The PDK used here is IHP SG13G2 with a modified .lib file: the timing, capacitance and power values were changed, while the .lef, .gds and wire RC files are unchanged. All results below are for the modified .lib, and differ from what the original PDK gives.

==> src/rtl/dm_arb.sv <==
// Two-port data-memory arbiter: round-robin grant, one transaction at a time,
// each transaction runs LAT memory-access cycles followed by a one-cycle done pulse.
module dm_arb #(
    parameter int LAT = 1
) (
    input  logic        clk,
    input  logic        reset,
    input  logic        req0,
    input  logic        req1,
    input  logic        we0,
    input  logic        we1,
    input  logic [31:0] addr0,
    input  logic [31:0] addr1,
    input  logic [31:0] wdata0,
    input  logic [31:0] wdata1,
    input  logic [31:0] pc0,
    input  logic [31:0] pc1,
    output logic        gnt0,
    output logic        gnt1,
    output logic        done0,
    output logic        done1,
    output logic [31:0] rdata,
    output logic [31:0] mem_add,
    output logic [31:0] mem_data,
    output logic [31:0] mem_pc,
    output logic        mem_memW,
    output logic        mem_memR,
    input  logic [31:0] mem_rd
);

    typedef enum logic [1:0] {
        S_IDLE   = 2'd0,
        S_ACCESS = 2'd1,
        S_DONE   = 2'd2
    } state_t;

    state_t      r_state;
    state_t      w_next;
    logic        r_rr;
    logic [3:0]  r_cnt;
    logic        r_owner;
    logic        r_we;
    logic [31:0] r_addr;
    logic [31:0] r_wdata;
    logic [31:0] r_pc;
    logic [31:0] r_rdata;
    logic        w_accept;
    logic        w_last;

    assign w_last   = (r_cnt == 4'd0);
    assign w_accept = gnt0 | gnt1;
    assign rdata    = r_rdata;

    always_ff @(posedge clk or negedge reset) begin
        if (!reset) begin
            r_state <= S_IDLE;
        end else begin
            r_state <= w_next;
        end
    end

    always_comb begin
        w_next   = r_state;
        gnt0     = 1'b0;
        gnt1     = 1'b0;
        done0    = 1'b0;
        done1    = 1'b0;
        mem_add  = 32'd0;
        mem_data = 32'd0;
        mem_pc   = 32'd0;
        mem_memW = 1'b0;
        mem_memR = 1'b0;
        case (r_state)
            S_IDLE: begin
                // Grants are gated by reset so nothing is offered while held in reset.
                gnt0 = reset & req0 & (~req1 | ~r_rr);
                gnt1 = reset & req1 & (~req0 |  r_rr);
                if (gnt0 || gnt1) begin
                    w_next = S_ACCESS;
                end
            end
            S_ACCESS: begin
                mem_add  = r_addr;
                mem_data = r_wdata;
                mem_pc   = r_pc;
                mem_memR = ~r_we;
                if (w_last) begin
                    mem_memW = r_we;
                    w_next   = S_DONE;
                end
            end
            S_DONE: begin
                done0  = ~r_owner;
                done1  = r_owner;
                w_next = S_IDLE;
            end
            default: begin
                w_next = S_IDLE;
            end
        endcase
    end

    always_ff @(posedge clk or negedge reset) begin
        if (!reset) begin
            r_rr    <= 1'b0;
            r_cnt   <= 4'd0;
            r_owner <= 1'b0;
            r_we    <= 1'b0;
            r_addr  <= 32'd0;
            r_wdata <= 32'd0;
            r_pc    <= 32'd0;
            r_rdata <= 32'd0;
        end else if (r_state == S_IDLE) begin
            if (w_accept) begin
                // Pointer moves to the port that just lost (or did not request).
                r_rr    <= gnt0;
                r_owner <= gnt1;
                r_we    <= gnt1 ? we1    : we0;
                r_addr  <= gnt1 ? addr1  : addr0;
                r_wdata <= gnt1 ? wdata1 : wdata0;
                r_pc    <= gnt1 ? pc1    : pc0;
                r_cnt   <= 4'(LAT - 1);
            end
        end else if (r_state == S_ACCESS) begin
            if (w_last) begin
                r_rdata <= r_we ? 32'd0 : mem_rd;
            end else begin
                r_cnt <= r_cnt - 4'd1;
            end
        end
    end

endmodule

==> config.mk <==
export PLATFORM = ihp-sg13g2
export DESIGN_NAME = dm_arb
export DESIGN_NICKNAME = d
export VERILOG_FILES = /design/src/rtl/dm_arb.sv
export SDC_FILE = /design/constraint.sdc
export NUM_CORES = 1
export LEC_CHECK = 0
export ABC_AREA = 1
export BUFFER_PORTS_ARGS = -buffer_cell sg13g2_buf_1
export CORE_MARGIN = 20
export CORE_UTILIZATION = 41
export CTS_BUF_LIST = sg13g2_buf_16
export DETAILED_ROUTE_END_ITERATION = 16
export LIB_FILES = /design/modified/sg13g2_stdcell_typ_1p20V_25C.lib
export PLACE_DENSITY = 0.81
export SLEW_MARGIN = 20
export SYNTH_ARGS = -nofsm -noshare
export SYNTH_HDL_FRONTEND = slang
export SYNTH_SLANG_ARGS = --single-unit
==> constraint.sdc <==
create_clock -name clk -period 2.5 [get_ports clk]
set_input_delay 0.25 -clock clk [delete_from_list [all_inputs] [get_ports clk]]
set_output_delay 0.25 -clock clk [all_outputs]
set_load 0.05 [all_outputs]
==> ihp-sg13g2_excerpts/config.mk <==
# Excerpt of ihp-sg13g2/config.mk
# A value set with ?= is a default, which the design's own settings replace.
export DONT_USE_CELLS += \
sg13g2_lgcp_1 \
sg13g2_sighold \
sg13g2_slgcp_1 \
sg13g2_dfrbp_2
export IO_PLACER_V ?= Metal2
export IO_PLACER_H ?= Metal3
export CORE_MARGIN ?= 17.5
export PLACE_DENSITY ?= 0.65
export MIN_ROUTING_LAYER    ?= Metal2
export MAX_ROUTING_LAYER    ?= Metal5
==> ihp-sg13g2_excerpts/tech.lef <==
# Excerpt of ihp-sg13g2/lef/sg13g2_tech.lef
LAYER Metal1
  TYPE ROUTING ;
  DIRECTION HORIZONTAL ;
  PITCH 0.42 ;
  WIDTH 0.16 ;
END Metal1
LAYER Metal2
  TYPE ROUTING ;
  DIRECTION VERTICAL ;
  PITCH 0.48 ;
  WIDTH 0.20 ;
END Metal2
LAYER Metal3
  TYPE ROUTING ;
  DIRECTION HORIZONTAL ;
  PITCH 0.42 ;
  WIDTH 0.20 ;
END Metal3
LAYER Metal4
  TYPE ROUTING ;
  DIRECTION VERTICAL ;
  PITCH 0.48 ;
  WIDTH 0.20 ;
END Metal4
LAYER Metal5
  TYPE ROUTING ;
  DIRECTION HORIZONTAL ;
  PITCH 0.42 ;
  WIDTH 0.20 ;
END Metal5
# Excerpt of ihp-sg13g2/lef/sg13g2_stdcell.lef
SITE CoreSite
  CLASS CORE ;
  SIZE 0.48 BY 3.78 ;
END CoreSite
==> ihp-sg13g2_excerpts/setRC.tcl <==
# Excerpt of ihp-sg13g2/setRC.tcl
# Resistance in kohm and capacitance in pF, per um of wire. Final timing uses extracted values instead.
set_layer_rc -layer Metal2 -resistance 2.53519E-03 -capacitance 1.69121E-04
set_layer_rc -layer Metal3 -resistance 1.54329E-03 -capacitance 1.82832E-04
set_layer_rc -layer Metal4 -resistance 6.31424E-04 -capacitance 1.66454E-04
set_layer_rc -layer Metal5 -resistance 6.84051E-04 -capacitance 8.57431E-05
set_wire_rc -signal -resistance 2.07259E-03 -capacitance 1.73072E-04
set_wire_rc -clock -resistance 2.48603E-03 -capacitance 1.44812E-04
==> ihp-sg13g2_excerpts/modified/cells.lib <==
/* Modified .lib (not the original IHP SG13G2 values) */
/* An excerpt, not the whole library; the values are the modified ones that the flow read. Cells:
   for some kinds of gate, the type with the most total area after synthesis (run 1). Some cells of
   the worst setup path after synthesis (run 1) are included. Delay tables are given for some arcs
   of that path, cut to the rows and columns near its slews and loads. Further tables are examples,
   with their first few index points only. Everything else is left out. */
/* /design/modified/sg13g2_stdcell_typ_1p20V_25C.lib (modified) */
library (sg13g2_stdcell_typ_1p20V_25C) {
  delay_model : table_lookup;
  capacitive_load_unit (1,pf);
  leakage_power_unit : "1pW";
  time_unit : "1ns";
  voltage_unit : "1V";
  nom_voltage : 1.2;
  power_lut_template (POWER_7x7ds1) {
    variable_1 : input_transition_time;
    variable_2 : total_output_net_capacitance;
  }
  lu_table_template (TIMING_DELAY_7x7ds1) {
    variable_1 : input_net_transition;
    variable_2 : total_output_net_capacitance;
  }
  power_lut_template (passive_POWER_7x1ds1) {
    variable_1 : input_transition_time;
  }
  cell (sg13g2_buf_2) {
    area : 9.072;
    pin (X) {
      direction : "output";
      function : "A";
      max_capacitance : 0.6;
      timing () {
        related_pin : "A";
        timing_sense : positive_unate;
        timing_type : combinational;
        cell_rise (TIMING_DELAY_7x7ds1) {
          index_1 ("0.0186, 0.0966");
          index_2 ("0.001, 0.0468, 0.078");
          values ( \
            "0.0504615, 0.113582, 0.15297", \
            "0.0841576, 0.148251, 0.187596" \
          );
        }
      }
    }
    pin (A) {
      direction : "input";
      capacitance : 0.00233114;
    }
  }
  cell (sg13g2_buf_8) {
    area : 23.5872;
    cell_leakage_power : 914.351;
    pin (X) {
      direction : "output";
      function : "A";
      max_capacitance : 2.4;
    }
    pin (A) {
      direction : "input";
      capacitance : 0.00762354;
    }
  }
  cell (sg13g2_dfrbpq_1) {
    area : 48.9888;
    cell_leakage_power : 469.675;
    pin (Q) {
      direction : "output";
      function : "IQ";
      max_capacitance : 0.3;
      timing () {
        related_pin : "CLK";
        timing_sense : non_unate;
        timing_type : rising_edge;
        cell_fall (TIMING_DELAY_7x7ds1) {
          index_1 ("0.0186, 0.0966");
          index_2 ("0.001, 0.0234");
          values ( \
            "0.145028, 0.196571", \
            "0.18038, 0.232042" \
          );
        }
      }
    }
    pin (CLK) {
      direction : "input";
      capacitance : 0.00312974;
      internal_power () {
        rise_power (passive_POWER_7x1ds1) {
          index_1 ("0.0186, 0.0966, 0.174");
          values ( \
            "0.0082851, 0.00799537, 0.00801517" \
          );
        }
      }
    }
    pin (D) {
      direction : "input";
      capacitance : 0.00160417;
    }
    pin (RESET_B) {
      direction : "input";
      capacitance : 0.00574793;
    }
    ff (IQ,IQN) {
      clear : "RESET_B'";
      clocked_on : "CLK";
      next_state : "D";
    }
  }
  cell (sg13g2_inv_1) {
    area : 5.4432;
    cell_leakage_power : 107.735;
    pin (Y) {
      direction : "output";
      function : "!(A)";
      max_capacitance : 0.3;
      timing () {
        related_pin : "A";
        timing_sense : negative_unate;
        timing_type : combinational;
        cell_rise (TIMING_DELAY_7x7ds1) {
          index_1 ("0.0186, 0.0966");
          index_2 ("0.001, 0.0234, 0.039, 0.0648, 0.108");
          values ( \
            "0.0230325, 0.0950845, 0.143513, 0.223457, 0.357174", \
            "0.0446134, 0.142664, 0.193023, 0.273225, 0.407062" \
          );
        }
      }
      internal_power () {
        related_pin : "A";
        rise_power (POWER_7x7ds1) {
          index_1 ("0.0186, 0.0966, 0.174");
          index_2 ("0.001, 0.0234, 0.039");
          values ( \
            "0.00104768, 0.00134725, 0.00134313", \
            "0.00104736, 0.00118049, 0.00123338", \
            "0.00117397, 0.00114205, 0.00117401" \
          );
        }
      }
    }
    pin (A) {
      direction : "input";
      capacitance : 0.00275275;
    }
  }
  cell (sg13g2_nand2_1) {
    area : 7.2576;
    cell_leakage_power : 82.0581;
    pin (Y) {
      direction : "output";
      function : "!(A*B)";
      max_capacitance : 0.3;
      timing () {
        related_pin : "A";
        timing_sense : negative_unate;
        timing_type : combinational;
        cell_fall (TIMING_DELAY_7x7ds1) {
          index_1 ("0.0186, 0.0966");
          index_2 ("0.001, 0.0234, 0.039");
          values ( \
            "0.0274359, 0.112969, 0.170974", \
            "0.0481674, 0.150695, 0.209461" \
          );
        }
      }
      internal_power () {
        related_pin : "B";
        rise_power (POWER_7x7ds1) {
          index_1 ("0.0186, 0.0966");
          index_2 ("0.001, 0.0234");
          values ( \
            "0.00164961, 0.00177438", \
            "0.0015206, 0.00165926" \
          );
        }
      }
    }
    pin (A) {
      direction : "input";
      capacitance : 0.00331882;
    }
    pin (B) {
      direction : "input";
      capacitance : 0.00342484;
    }
  }
  cell (sg13g2_nand2b_1) {
    area : 9.072;
    pin (Y) {
      direction : "output";
      function : "!(!A_N*B)";
      max_capacitance : 0.3;
      timing () {
        related_pin : "A_N";
        timing_sense : positive_unate;
        timing_type : combinational;
        cell_fall (TIMING_DELAY_7x7ds1) {
          index_1 ("0.0186, 0.0966");
          index_2 ("0.001, 0.0234");
          values ( \
            "0.0570118, 0.144404", \
            "0.0863209, 0.174253" \
          );
        }
      }
    }
    pin (A_N) {
      direction : "input";
      capacitance : 0.00257851;
    }
    pin (B) {
      direction : "input";
      capacitance : 0.00347918;
    }
  }
  cell (sg13g2_nor2_2) {
    area : 10.8864;
    cell_leakage_power : 257.085;
    pin (Y) {
      direction : "output";
      function : "!(A+B)";
      max_capacitance : 0.3;
      timing () {
        related_pin : "A";
        timing_sense : negative_unate;
        timing_type : combinational;
        cell_rise (TIMING_DELAY_7x7ds1) {
          index_1 ("0.0186, 0.0966, 0.174");
          index_2 ("0.001, 0.0234, 0.039");
          values ( \
            "0.0559403, 0.150808, 0.215215", \
            "0.0890739, 0.194395, 0.259932", \
            "0.105918, 0.228237, 0.297596" \
          );
        }
      }
    }
    pin (A) {
      direction : "input";
      capacitance : 0.00620955;
    }
    pin (B) {
      direction : "input";
      capacitance : 0.00599662;
    }
  }
  cell (sg13g2_o21ai_1) {
    area : 9.072;
    cell_leakage_power : 174.763;
    pin (Y) {
      direction : "output";
      function : "!((A1+A2)*B1)";
      max_capacitance : 0.3;
      timing () {
        related_pin : "A1";
        timing_sense : negative_unate;
        timing_type : combinational;
        cell_rise (TIMING_DELAY_7x7ds1) {
          index_1 ("0.0186, 0.0966, 0.174");
          index_2 ("0.001, 0.0234, 0.039");
          values ( \
            "0.0568153, 0.190083, 0.281336", \
            "0.0810461, 0.217627, 0.309121", \
            "0.0968014, 0.2412, 0.333029" \
          );
        }
      }
    }
    pin (A1) {
      direction : "input";
      capacitance : 0.00364127;
    }
    pin (A2) {
      direction : "input";
      capacitance : 0.00360785;
    }
    pin (B1) {
      direction : "input";
      capacitance : 0.0034664;
    }
  }
}
# results with the modified .lib
## Word-level counts from Yosys, hierarchy flattened

Cells that the tools add are included.

| word-level totals | value |
|---|---|
| register bits | 137 |
| input bits | 230 |
| output and inout bits | 134 |
| word-level logic and storage cells | 59 |

| operators by class | value |
|---|---|
| add/subtract/negate cells | 1 |
| eq/ne operators | 6 |
| muxes and demuxes | 22 |
| bitwise logic cells | 13 |
| reduce and logical (&&, ||, !) cells | 8 |

Operators with widths:

| operator | count |
|---|---|
| $mux 32 | 7 |
| $mux 4 | 4 |
| $mux 1 | 8 |
| $ne 2x2->1 const B | 3 |
| $not 1->1 | 6 |
| $reduce_and 3->1 | 2 |
| $and 1x1->1 | 4 |
| $logic_not 4->1 | 1 |
| $mux 2 | 2 |
| $pmux 2 s2 | 1 |
| $reduce_and 2->1 | 2 |
| $sub 4x1->4 const B | 1 |
| $or 1x1->1 | 3 |
| $eq 2x1->1 const B | 1 |
| $eq 2x2->1 const B | 1 |
| $logic_not 2->1 | 1 |
| $ne 2x1->1 const B | 1 |
| $reduce_bool 2->1 | 1 |
| $logic_or 1x1->1 | 1 |

## Longest topological paths before layout

Gate-level depths: netlist (run 1).

| logic depth | value |
|---|---|
| depth after elaboration | 7 |
| mapped depth | 10 |
| gate-level depth less buffers | 8 |

## Worst setup path before layout (run 1)

Ideal clock, no wire load.

| path | value |
|---|---|
| path type | flip-flop to output port |
| start point | reg r_state[1] |
| end point | out mem_add[16] |
| data arrival time | 841 ps |
| data required time | 2,250 ps |
| slack | 1,409 ps |
| stages on the path, launching flop included | 8 |
| path buffers | 3 |
| cells stage by stage | dfrbpq_1 nand2b_1 inv_1 buf_2 buf_2 buf_2 nand2_1 inv_1 |

| on the way | value |
|---|---|
| cells in the longest elaborated chain, start to end | 2 |

RTL lines:

| item | RTL line | source |
|---|---|---|
| start: declaration | 37 | `state_t r_state;` |
| start signal: assignment | 58 | `r_state <= w_next;` |
| $eq 2x1->1 | 73 | `case (r_state)` |
| $mux 32 | 73 |  |
| end: declaration | 23 | `output logic [31:0] mem_add,` |

Every way passes these cells.

## Worst setup path after layout (run 1)

| path | value |
|---|---|
| start point | reg r_state[1] |
| end point | out mem_pc[17] |

| on the way | value |
|---|---|
| cells in the longest elaborated chain, start to end | 2 |

RTL lines:

| item | RTL line | source |
|---|---|---|
| $eq 2x1->1 | 73 |  |
| $mux 32 | 73 |  |
| end: declaration | 25 | `output logic [31:0] mem_pc,` |

Every way passes these cells.

## Cells and area after synthesis (run 1), for the excerpt's cell types

Cells by type:

| cell type | count | total area (um2) |
|---|---|---|
| dfrbpq_1 | 137 | 6,711.5 |
| nand2_1 | 369 | 2,678.1 |
| nand2b_1 | 193 | 1,750.9 |
| inv_1 | 116 | 631.4 |
| buf_8 | 18 | 424.6 |
| o21ai_1 | 37 | 335.7 |
| buf_2 | 14 | 127.0 |
| nor2_2 | 1 | 10.9 |
| types not in the excerpt (8) | 149 | 1,424.3 |
| total | 1,034 | 14,094.3 |

## Cell delays on the worst setup path before layout (run 1)

Ideal clock, no wire load.

| launch | value |
|---|---|
| path type | flip-flop to output port |
| clock arrival at the launching flip-flop | 0.0000 ns |

Arc by arc:

| cell type | timing arc | edge in and out | input transition (ns) | fanout | output load (pF) | arc delay (ns) | arrival at the output (ns) |
|---|---|---|---|---|---|---|---|
| dfrbpq_1 | CLK -> Q | rise -> fall | 0.0000 | 4 | 0.0150 | 0.1688 | 0.1688 |
| nand2b_1 | A_N -> Y | fall -> fall | 0.0514 | 1 | 0.0027 | 0.0760 | 0.2448 |
| inv_1 | A -> Y | fall -> rise | 0.0318 | 2 | 0.0059 | 0.0435 | 0.2883 |
| buf_2 | A -> X | rise -> rise | 0.0388 | 10 | 0.0223 | 0.0886 | 0.3769 |
| buf_2 | A -> X | rise -> rise | 0.0512 | 10 | 0.0332 | 0.1091 | 0.4861 |
| buf_2 | A -> X | rise -> rise | 0.0703 | 10 | 0.0337 | 0.1183 | 0.6043 |
| nand2_1 | A -> Y | rise -> fall | 0.0715 | 1 | 0.0027 | 0.0489 | 0.6532 |
| inv_1 | A -> Y | fall -> rise | 0.0347 | 1 | 0.0500 | 0.1878 | 0.8410 |

| end of the path | value |
|---|---|
| data arrival time | 0.8410 ns |
| data required time | 2.2500 ns |
| slack | 1.4090 ns |

# results with the modified .lib
==> summary.md, run 1 <==
| Metric | Value |
|---|---|
| Number of max-cap violations | 0 |
| Vias per inst | 5.19 |
| Total die area | 50800 µm² |
| Synth top area cells | dfrbpq_1 (48%), nand2_1 (19%), nand2b_1 (12%), nand3_1 (7.1%), inv_1 (4.5%) |
| Syn. warnings | 1 |
| Initial core utilization | a little over two fifths |
| Combinational share of power | 33.8% |
| Port-buffer cells | 363 |
| Fin nets | 1728 |
| Slew @ Worst Pin | 0.281 ns |
| Top cell by count, worst path | buf_1 |
| Grt ovf | 0 |
| Layout cell share with drive strength beyond 1 | 3.99% |
| ANT nets after route | 0 |
| Hold Path Depth | 3 |
| Clock Sinks | about 140 |
| Dpl hpwl | 30300 µm |
| Routed WL | roughly 36000 µm |
| Multi-input gate area | slightly below 6000 µm² |
| Clock group share of total power | 32.0% |
| Pin count of the biggest net entering global routing | 17 |
| Worst hold slack | 0.166 ns |
| Post-CTS setup buffers | 0 |
| Worst-path fanout max | 8 |
| Cell with the most instances after synthesis | nand2_1 |
| Metal3 WL | ~17000 µm |
| Synthesized cell area | 14100 µm² |
| RSZ-0062 raised after global routing | no |
| Tap cells | 0 |
| Root buf cell | buf_16 |
| Worst Setup Path Type | reg -> out |
| Flop-to-flop setup slack | 0.81 ns |
| Crit path time final | 1.83 ns |
| CTS tree | built |
| Synth top area share | between 40 and 50% |
| Hold Buf Count CTS | 0 |
| P_int | 6.61 mW |
| Reg clk slew, reported paths | about 0.020 ns |
| HP Class | in -> reg |
| # IOs | about 360 |
| Total CTS buffers | 49 |
| Via Count | 7818 |
| Worst path cell trace | nand2b_1 > inv_1 > buf_1 > buf_1 > buf_1 > nand2_1 > inv_1 > buf_1 |
| Core Box Area | roughly 34000 µm² |
| Setup total negative slack | 0 ns |
| Failing checks | max-fanout violations |
| Skew-Pair Late Insertion Delay | about 0.24 ns |
| WP data required | 2.25 ns |
| Critical R2R Launch | r_state[1] |
| DRT iter0 DRCs | between 400 and 500 |
| Part of the cycle the worst path needs | roughly three quarters |
| Share of power burned in registers | 34.3% |
| Mapped Cells | 1034 |
| CP Capture Type | primary output |
| Remaining DRCs | 0 |
| DRT Pass-1 Iters | 4 |
| Max Clk Rate | 546 MHz |
| Hold path startpoint | mem_rd[1] |
| Leak | roughly 1100 nW |
| Final worst clock skew | around 0.0036 ns |
| Reg area | 6710 µm² |
| Setup crit start | r_state[1] |
| Switch share | 37.8% |
| CP startpoint kind | flip-flop |
| Synth unique cells | 16 |
| Outcome | complete, but fails checks |
| Top post-synthesis cells by count | nand2_1 (369), nand2b_1 (193), dfrbpq_1 (137) |
| Die H | 225 µm |
| Cell Rows | 48 |
| Fill cell count | around 1.9k |
| PD cells | about 560 nW/µm² |
| Placer Congestion | 0.617 |
| Antenna diodes | 0 |
| Initial antenna violation count | 0 |
| H-tree depth | 5 |
| Net Switching | 4.02 mW |
| Synth Net Count | 1264 |
| Vias in the first global route | 7975 |
| Top FF cell, synth | dfrbpq_1 |
| Routed wire length per instance | 24.0 µm |
| Finished Layout Cells | 1505 |
| Synthesis-to-finish area growth | 34.4% |
| # resized after CTS | 0 |
| Reg2Reg Capture Point | r_pc[17] |
| Max-fanout violation count | 1 |
| Hold endpoint | rdata[1] |
| Critical path arrival | 1.58 ns |
| Final setup fails | 0 |
| Placed Cells | about 1.4k |
| First-pass GRT wire length | between 50000 and 60000 µm |
| Critical-path top delay cell | buf_1 |
| R2R depth | 11 |
| Slew Limit Fails | 0 |
| Final hold viol count | 0 |
| Metal2 WL | 18600 µm |
| Post-Syn Area per Cell | 13.6 µm² |
| Die Width | 225 µm |
| Synth area leader | dfrbpq_1 |
| Global Route Usage Sum | 9.32% |
| CTS max path bufs | 3 |
| Metal4 wire length | just over 700 µm |
| Register area share after synthesis | a little under half |
| Worst path max stage delay | between 0.2 and 0.25 ns |
| Synthesized flop and latch total | ~140 |
| Peak VDD IR | slightly above 0.008 V |
| Slew headroom | 88.8% |
==> power groups by stage <==
stage | clock [mW] | sequential [mW] | combinational, mW
floorplan | 0 | 3.89 | 2.50
global placement | 0 | 3.63 | 3.53
finish | 3.40 | 3.65 | 3.59
detailed placement | 0 | 3.65 | 3.60
CTS | 3.43 | 3.65 | 3.62
global route | 3.53 | 3.72 | 3.98
==> cell families (layout without fill, tap and decap cells) <==
| group | Yosys count | after routing | synth area share [%] |
|---|---|---|---|
| and+or+nand+nor | 676 | 676 | 38.8 |
| buffers and inverters | 184 | 655 | 11.2 |
| AOI/OAI and AO/OA | 37 | 37 | 2.38 |
| DFF | 137 | 137 | 47.6 |
==> cell usage in the layout, fill, tap and decap left out, drive strengths merged <==
master / n
nand3: 110
inv: 129
dfrbpq: 137
nand4: 2
o21ai: 37
nor2: 1
nand2: 370
nand2b: 193
buf: 526
==> worst max-delay path: cells and delay by family, from the launching register on <==
family / cells / cell delay [ns]
buffers and inverters: 6 / 0.98
and+or+nand+nor: 2 / 0.17
DFF: 1 / 0.19
==> sequential cells by signal (all words and copies together), names as in the netlist <==
register,count
r_owner,1
rdata,32
r_rr,1
r_pc,32
r_addr,32
r_we,1
r_cnt,4
r_wdata,32
r_state,2
==> final cells by class <==
| type | instances | area share, % |
|---|---|---|
| clock buffers | 49 | 11.7 |
| repair buffers | 477 | 18.4 |
| inverters | 120 | 3.52 |
| flip-flops and latches | 137 | 35.4 |
| clock inverters | 9 | 0.259 |
| multi-input cells | 713 | 30.6 |
==> routing by layer <==
layer | part of all wire [%] | GRT usage [%] | up-vias
Metal3 | 47 | 15.3 | 145
Metal2 | 51 | 22.7 | 3504
Metal5 | 0 | 0 | -
Metal4 | 2.0 | 0 | 0
Metal1 | - | - | 4169
==> worst max-delay path by stage <==
| stage | endpoint | slack (ns) | depth (start not counted) |
|---|---|---|---|
| after floorplan | mem_add[16] | 1.41 | 7 |
| after global placement | r_wdata[12] | 0.64 | 8 |
| after detailed placement | r_wdata[12] | 0.60 | 8 |
| after CTS | mem_pc[17] | 0.60 | 8 |
| after global routing | mem_pc[17] | 0.45 | 8 |
| final | mem_pc[17] | 0.67 | 8 |
==> metrics by stage <==
step	worst slack (ns)	power, mW	instance area, µm²	util, %
CTS	0.596	10.7	18900	56.5
global route	0.453	11.2	18900	56.5
finish	0.667	10.6	18900	56.5
floorplan	1.41	6.39	14100	-
detailed placement	0.598	7.26	16700	49.7
global placement	0.644	7.17	16700	49.7
No activity file was read; power rests on OpenSTA's default activity.
==> run 2: changes to the inputs <==
PLACE_DENSITY = 0.84   (was 0.81)
clock period = 1.6 ns   (was 2.5 ns; I/O delays follow)
# results with the modified .lib
==> run 2 against run 1 <==
  * The flow still finishes with violations (max-fanout violations)
  * Routed wire length up 6.6%
  * Total power up 60%
  * Utilization up 1.5 points
  * Sequential share of layout area down 0.90 points
  * Critical path depth up 1
  * Clock power up 57%
  * Via count up 1.5%
  * Non-clock buffer count up 17
  * Die area unchanged
  * First-iteration DRC count down 16%
  * Critical endpoint is now mem_memR
==> summary.md, run 2 (synthesis gave the netlist of run 1 again) <==
| Metric | Value |
|---|---|
| CP startpoint kind | flip-flop |
| RSZ-0062 raised after global routing | no |
| Initial core utilization | 42.0% (unchanged) |
| Metal4 wire length | 972 µm (+36%) |
| Final worst clock skew | 0.00534 ns (+0.00176 ns) |
| Part of the cycle the worst path needs | 90.3% |
| Failing checks | max-fanout violations |
| PD cells | 876 nW/µm² (+56%) |
| Crit-path leading delay family | buffers and inverters |
| DRT iter0 DRCs | 339 (-16%) |
| Reg area | 6710 µm² (unchanged) |
| ANT nets after route | 0 (unchanged) |
| Metal3 WL | 17100 µm (+1.4%) |
| Fin nets | 1745 (+0.98%) |
| Critical path arrival | 1.29 ns (-0.29 ns) |
| Antenna diodes | 0 (unchanged) |
| Final hold viol count | 0 (unchanged) |
| Max-fanout violation count | 1 (unchanged) |
| Pin count of the biggest net entering global routing | 17 (unchanged) |
| DRT Pass-1 Iters | 5 (+1) |
| Routed WL | 38600 µm (+6.6%) |
| Placer Congestion | 0.625 (+1.3%) |
| H-tree depth | 5 (unchanged) |
| Worst path cell trace | nand2b_1 > inv_1 > buf_8 > buf_2 > buf_2 > buf_2 > nand2_1 > inv_1 > buf_1 |
| Die Width | 225 µm (unchanged) |
| CTS tree | built |
| Reg clk slew, reported paths | 0.02 ns (about the same) |
| CP Capture Type | primary output |
| Fill cell count | 1860 (-3.0%) |
| Root buf cell | buf_16 |
| Skew-Pair Late Insertion Delay | 0.24 ns (about the same) |
| Multi-input gate area | 5810 µm² (unchanged) |
| Core Box Area | 33500 µm² (unchanged) |
| Tap cells | 0 (unchanged) |
| Remaining DRCs | 0 (unchanged) |
| # IOs | 364 (unchanged) |
| Layout cell share with drive strength beyond 1 | 6.90% (+2.9 points) |
| Critical-path top delay cell | dfrbpq_1 |
| Most common cell after layout, fill and taps aside | buf_1 |
| Top layer in use | Metal4 |
| Initial antenna violation count | 0 (unchanged) |
| Crit path time final | 1.45 ns |
| WP data required | 1.44 ns (-0.81 ns) |
| Vias in the first global route | 8104 (+1.6%) |
| Total CTS buffers | 49 (unchanged) |
| Finished Layout Cells | 1522 (+1.1%) |
| Total die area | 50800 µm² (unchanged) |
| Vias per inst | 5.22 (+0.40%) |
| Peak VDD IR | 0.0181 V (+120%) |
| Worst path max stage delay | 0.19 ns (-0.03 ns) |
| Max Clk Rate | 692 MHz |
| Leak | 1090 nW (-0.37%) |
| Slew Limit Fails | 0 (unchanged) |
| Worst Setup Path Type | reg -> out |
| Most frequent cells in the layout | buf_1 (444), nand2_1 (369), nand2b_1 (193) |
| Final setup fails | 0 (unchanged) |
| First-pass GRT wire length | 57900 µm (+5.1%) |
| Outcome | complete, but fails checks |
| Slew @ Worst Pin | 0.260 ns (-0.0205 ns) |
| Top cell by count, worst path | buf_2 |
| Global Route Usage Sum | 9.92% (+0.59 points) |
| Routed wire length per instance | 25.3 µm (+5.4%) |
| CTS max path bufs | 3 (unchanged) |
| Post-Place Worst Slack | 0.146 ns (-0.452 ns) |
| Port-buffer cells | 363 (unchanged) |
| Via Count | 7938 (+1.5%) |
| HP Class | in -> reg |
| Clock Sinks | 137 (unchanged) |
| Setup total negative slack | 0 ns (unchanged) |
| Slew headroom | 89.6% (+0.82 points) |
| Final WS setup | 0.155 ns (-0.513 ns) |
| Die H | 225 µm (unchanged) |
| Number of max-cap violations | 0 (unchanged) |
| Cell Rows | 48 (unchanged) |
| Metal2 WL | 20500 µm (+10%) |
| CP Buf/Inv Count | 7 (+1) |
| Synthesis-to-finish area growth | 37.9% |
| Worst-path fanout max | 8 (unchanged) |
| Dpl hpwl | 31700 µm (+4.5%) |
| Post-layout util | 58.0% (+1.5 points) |
| Placed Cells | 1463 (+1.1%) |
| Grt ovf | 0 (unchanged) |
run 2: worst register-to-register path: cells and delay by family, from the launching register on:
| kind | cells | stage delay, ns |
|---|---|---|
| buf+inv | 4 | 0.61 |
| flops | 1 | 0.19 |
| simple gates | 5 | 0.47 |
run 2: worst paths after layout:
| kind | cells after the start | from | endpoint | slack (ns) |
|---|---|---|---|---|
| min in group asynchronous | 2 | reset | r_cnt[1] | 0.38 |
| max | 9 | r_state[1] | mem_memR | 0.15 |
| min | 3 | mem_rd[0] | rdata[0] | 0.07 |
| max in group asynchronous | 4 | reset | r_wdata[9] | 0.67 |
| min reg2reg | 2 | rdata[0] | rdata[0] | 0.26 |
| max reg2reg | 9 | r_state[1] | r_wdata[2] | 0.23 |
run 2: cell type report:
class	count	share of cell area (%)
inverter	120	3.43
multi-input combinational	713	29.9
sequential	137	34.5
timing repair buffer	494	20.5
clock buffer	49	11.4
clock inverter	9	0.252
run 2: per-stage QoR:
stage                     hold slack (ns)  instance area (µm²)  total power, mW
final                              0.0746                19400             17.0
after global routing               0.0487                19400             17.9
after floorplan                     0.251                14100             9.98
after global placement              0.254                17100             11.5
after detailed placement            0.258                17100             11.7
after CTS                          0.0412                19400             17.1
run 2: routing by layer:
| layer | vias up | GRT usage (%) |
|---|---|---|
| Metal1 | 4211 | - |
| Metal5 | - | 0 |
| Metal2 | 3565 | 25.1 |
| Metal3 | 162 | 15.5 |
| Metal4 | 0 | 0.103 |
run 2: report_power, final:
group          total (mW)  internal [mW]  switching (mW)
Sequential           5.70           5.13           0.566
Combinational        5.99           1.62            4.37
Clock                5.34           3.87            1.47
Total                17.0           10.6            6.41
run 2: repair_timing:
item                                    4_1_cts  5_1_grt
endpoints found under the setup margin        0       16
resized for setup                             0       15
setup buffers                                 0        1
hold buffers                                  0        0
==> run 3: changes to the inputs <==
ABC_AREA = unset   (was 1)
PLACE_DENSITY = 0.86   (was 0.84)
# results with the modified .lib
==> run 3 against run 2 <==
  * The flow still finishes with violations (max-fanout violations)
  * Die area decreased by 7.2%
  * Sequential share of layout area grew 2.5 points
  * Total power down 28%
  * Utilization rose by 1.1 points
  * Critical path depth fell by 5
  * Area after synthesis down 8.7%
  * Count of clock-buffer cells in the layout did not move
  * Non-clock buffer count fell by 1
  * First-iteration DRC count grew 14%
  * Worst setup slack got worse by 0.083 ns
  * Critical endpoint is now mem_memW
  * Largest cell class unchanged
==> summary.md, run 3 <==
| Metric | Value |
|---|---|
| Outcome | complete, but fails checks |
| Failing checks | max-fanout violations |
| Synth unique cells | 27 (+11) |
| Max-fanout violation count | 1 (unchanged) |
| RSZ-0062 raised after global routing | no |
| Cell Rows | 46 (-4.2%) |
| Combinational share of power | 20.7% (-15 points) |
| Share of power burned in registers | 35.9% (+2.5 points) |
| Mapped Cells | 827 (-20%) |
| H-tree depth | 5 (unchanged) |
| Critical path arrival | 1.37 ns (+0.08 ns) |
| Syn. warnings | 1 (unchanged) |
| Dpl hpwl | 30400 µm (-3.9%) |
| Global Route Usage Sum | 10.4% (+0.44 points) |
| Layout cell share with drive strength beyond 1 | 10.8% (+3.9 points) |
| PD cells | 677 nW/µm² (-23%) |
| # IOs | 364 (unchanged) |
| Post-Syn Area per Cell | 15.6 µm² (+14%) |
| Max Clk Rate | 654 MHz (-5.4%) |
| Metal4 wire length | 1580 µm (+62%) |
| Pin count of the biggest net entering global routing | 17 (unchanged) |
| WP data required | 1.44 ns (about the same) |
| Register area share after synthesis | 52.2% (+4.6 points) |
| Most frequent cells in the layout | buf_1 (457), nand2_1 (164), dfrbpq_1 (137) |
| Setup total negative slack | 0 ns (unchanged) |
| Die Width | 217 µm (-3.7%) |
| Grt ovf | 0 (unchanged) |
| Worst-path fanout max | 7 (-1) |
| Hold path startpoint | mem_rd[15] |
| Core Box Area | 30700 µm² (-8.4%) |
| Leak | 1010 nW (-7.8%) |
| Most common cell after layout, fill and taps aside | buf_1 |
| Synth top area cells | dfrbpq_1 (52%), nand2_1 (9.3%), a22oi_1 (8.2%), a21oi_2 (5.6%), nor2_1 (5.5%) |
| Slew headroom | 87.7% (-1.9 points) |
| Switch share | 28.8% (-8.8 points) |
| Synthesized flop and latch total | 137 (unchanged) |
| HP Class | in -> reg |
| Worst path max stage delay | 0.35 ns (+0.16 ns) |
| Clock group share of total power | 43.4% (+12 points) |
| Clock Sinks | 137 (unchanged) |
| Synth top area share | 52.2% (+4.6 points) |
| Port-buffer cells | 363 (unchanged) |
| Net Switching | 3.54 mW (-45%) |
| Via Count | 7507 (-5.4%) |
| Root buf cell | buf_16 |
| Final hold viol count | 0 (unchanged) |
| Final worst clock skew | 0.00559 ns (+0.000245 ns) |
| Tap cells | 0 (unchanged) |
| Setup crit start | r_cnt[1] |
| Top post-synthesis cells by count | nand2_1 (165), dfrbpq_1 (137), inv_1 (102) |
| Synthesis-to-finish area growth | 41.0% |
| Synth area leader | dfrbpq_1 |
| Vias in the first global route | 7454 (-8.0%) |
| Slew Limit Fails | 0 (unchanged) |
| Reg clk slew, reported paths | 0.02 ns (about the same) |
| Worst path cell trace | nor4_2 > nand2_2 > nor2_1 > buf_1 |
| CP Buf/Inv Count | 1 (-6) |
| Synthesized cell area | 12900 µm² (-8.7%) |
| Remaining DRCs | 0 (unchanged) |
| Metal2 WL | 19600 µm (-4.3%) |
| CP Capture Type | primary output |
| P_int | 8.74 mW (-18%) |
| CTS tree | built |
| Vias per inst | 5.73 (+10%) |
| Fin nets | 1532 (-12%) |
| CTS max path bufs | 3 (unchanged) |
| Metal3 WL | 16000 µm (-6.4%) |
| Part of the cycle the worst path needs | 95.5% (+5.2 points) |
| CP startpoint kind | flip-flop |
| DRT Pass-1 Iters | 5 (unchanged) |
| Initial core utilization | 41.9% (-0.16 points) |
| Skew-Pair Late Insertion Delay | 0.24 ns (about the same) |
| Cell with the most instances after synthesis | nand2_1 |
| Crit path time final | 1.53 ns (+0.0828 ns) |
| Fill cell count | 1573 (-15%) |
| ANT nets after route | 0 (unchanged) |
| Top FF cell, synth | dfrbpq_1 |
| Critical R2R Launch | r_state[0] |
| Slew @ Worst Pin | 0.308 ns (+0.0477 ns) |
| Total CTS buffers | 49 (unchanged) |
| Critical-path top delay cell | nor4_2 |
| Synth Net Count | 1057 (-16%) |
| First-pass GRT wire length | 55600 µm (-4.0%) |
| Worst Setup Path Type | reg -> out |
| Post-layout util | 59.1% (+1.1 points) |
| DRT iter0 DRCs | 386 (+14%) |
| Antenna diodes | 0 (unchanged) |
| Placer Congestion | 0.637 (+2.0%) |
| Routed WL | 37200 µm (-3.6%) |
| Peak VDD IR | 0.00882 V (-51%) |
| Die H | 217 µm (-3.7%) |
| Initial antenna violation count | 0 (unchanged) |
| Number of max-cap violations | 0 (unchanged) |
| Routed wire length per instance | 28.4 µm (+12%) |
| Post-CTS setup buffers | 0 (unchanged) |
| Crit-path leading delay family | simple AND/OR/NAND/NOR gates |
| Total die area | 47100 µm² (-7.2%) |
| Final setup fails | 0 (unchanged) |
[run 3: cell types whose count changed in the layout (fill, tap and decap cells not counted), sizes merged, moves of 2 or more]
| cell | before | now |
|---|---|---|
| nand2b | 193 | 2 |
| a21oi | 0 | 100 |
| a22oi | 0 | 97 |
| nand2 | 370 | 166 |
| nand3 | 110 | 4 |
| nor2 | 1 | 98 |
| inv | 129 | 112 |
| o21ai | 37 | 35 |
| nor3 | 0 | 3 |
| a21o | 0 | 4 |
| nor4 | 0 | 3 |
[run 3: routing by layer]
layer / global-route usage, % / part of all wire, %
Metal2: 26.9 / 53
Metal3: 15.6 / 43
Metal4: 0.196 / 4.2
Metal5: 0 / 0
[run 3: path summary, 6_finish.rpt]
path	to	slack, ns	cells past startpoint
min in group asynchronous	r_wdata[9]	0.25	1
worst max register to register	r_pc[13]	0.23	7
max in group asynchronous	r_pc[22]	0.52	5
worst max-delay path	mem_memW	0.07	4
worst min-delay path	rdata[15]	0.08	3
worst min register to register	rdata[15]	0.26	2
[run 3: timing repair]
item                                    in CTS  in global routing
hold buffers                                 0                  0
endpoints found under the setup margin       0                  2
endpoints found under the hold margin        0                  0
resized for setup                            0                  1
[run 3: tightest hold or removal path: stages]
cell and delay [ns]:
buf_1 0.05, nand2_1 0.03, o21ai_1 0.04
[run 3: kinds of logic (layout without fill, tap and decap cells)]
| kind of cell | Yosys count | in the layout | share of synthesized area, % |
|---|---|---|---|
| buffers and inverters | 172 | 654 | 11.1 |
| AND/OR/NAND/NOR | 282 | 282 | 16.5 |
| flip-flops | 137 | 137 | 52.2 |
| AO/OA/AOI/OAI | 236 | 236 | 20.2 |
[run 3: power groups by stage]
stage	sequential (mW)	combinational, mW	clock, mW
global route	4.46	2.76	5.52
finish	4.41	2.55	5.33
floorplan	4.70	1.41	0
global placement	4.39	2.46	0
CTS	4.41	2.54	5.36
detailed placement	4.42	2.51	0
[run 3: metrics by stage]
stage,cell area [µm²],worst slack [ns],std cells,total power [mW],hold WS [ns]
floorplan,12900,0.277,827,6.12,0.251
global placement,15900,0.281,1251,6.85,0.250
detailed placement,15900,0.251,1251,6.94,0.256
CTS,18100,0.0436,1309,12.3,0.0528
global route,18100,0.00487,1309,12.7,0.0581
finish,18100,0.0718,1309,12.3,0.0847
[run 3: area by class of cell]
class	count	area, µm²	share of cell area [%]
flip-flops and latches	137	6710	37.0
multi-input cells	518	4730	26.1
clock inverters	9	49.0	0.270
inverters	103	566	3.12
clock buffers	49	2220	12.3
repair buffers	493	3860	21.3
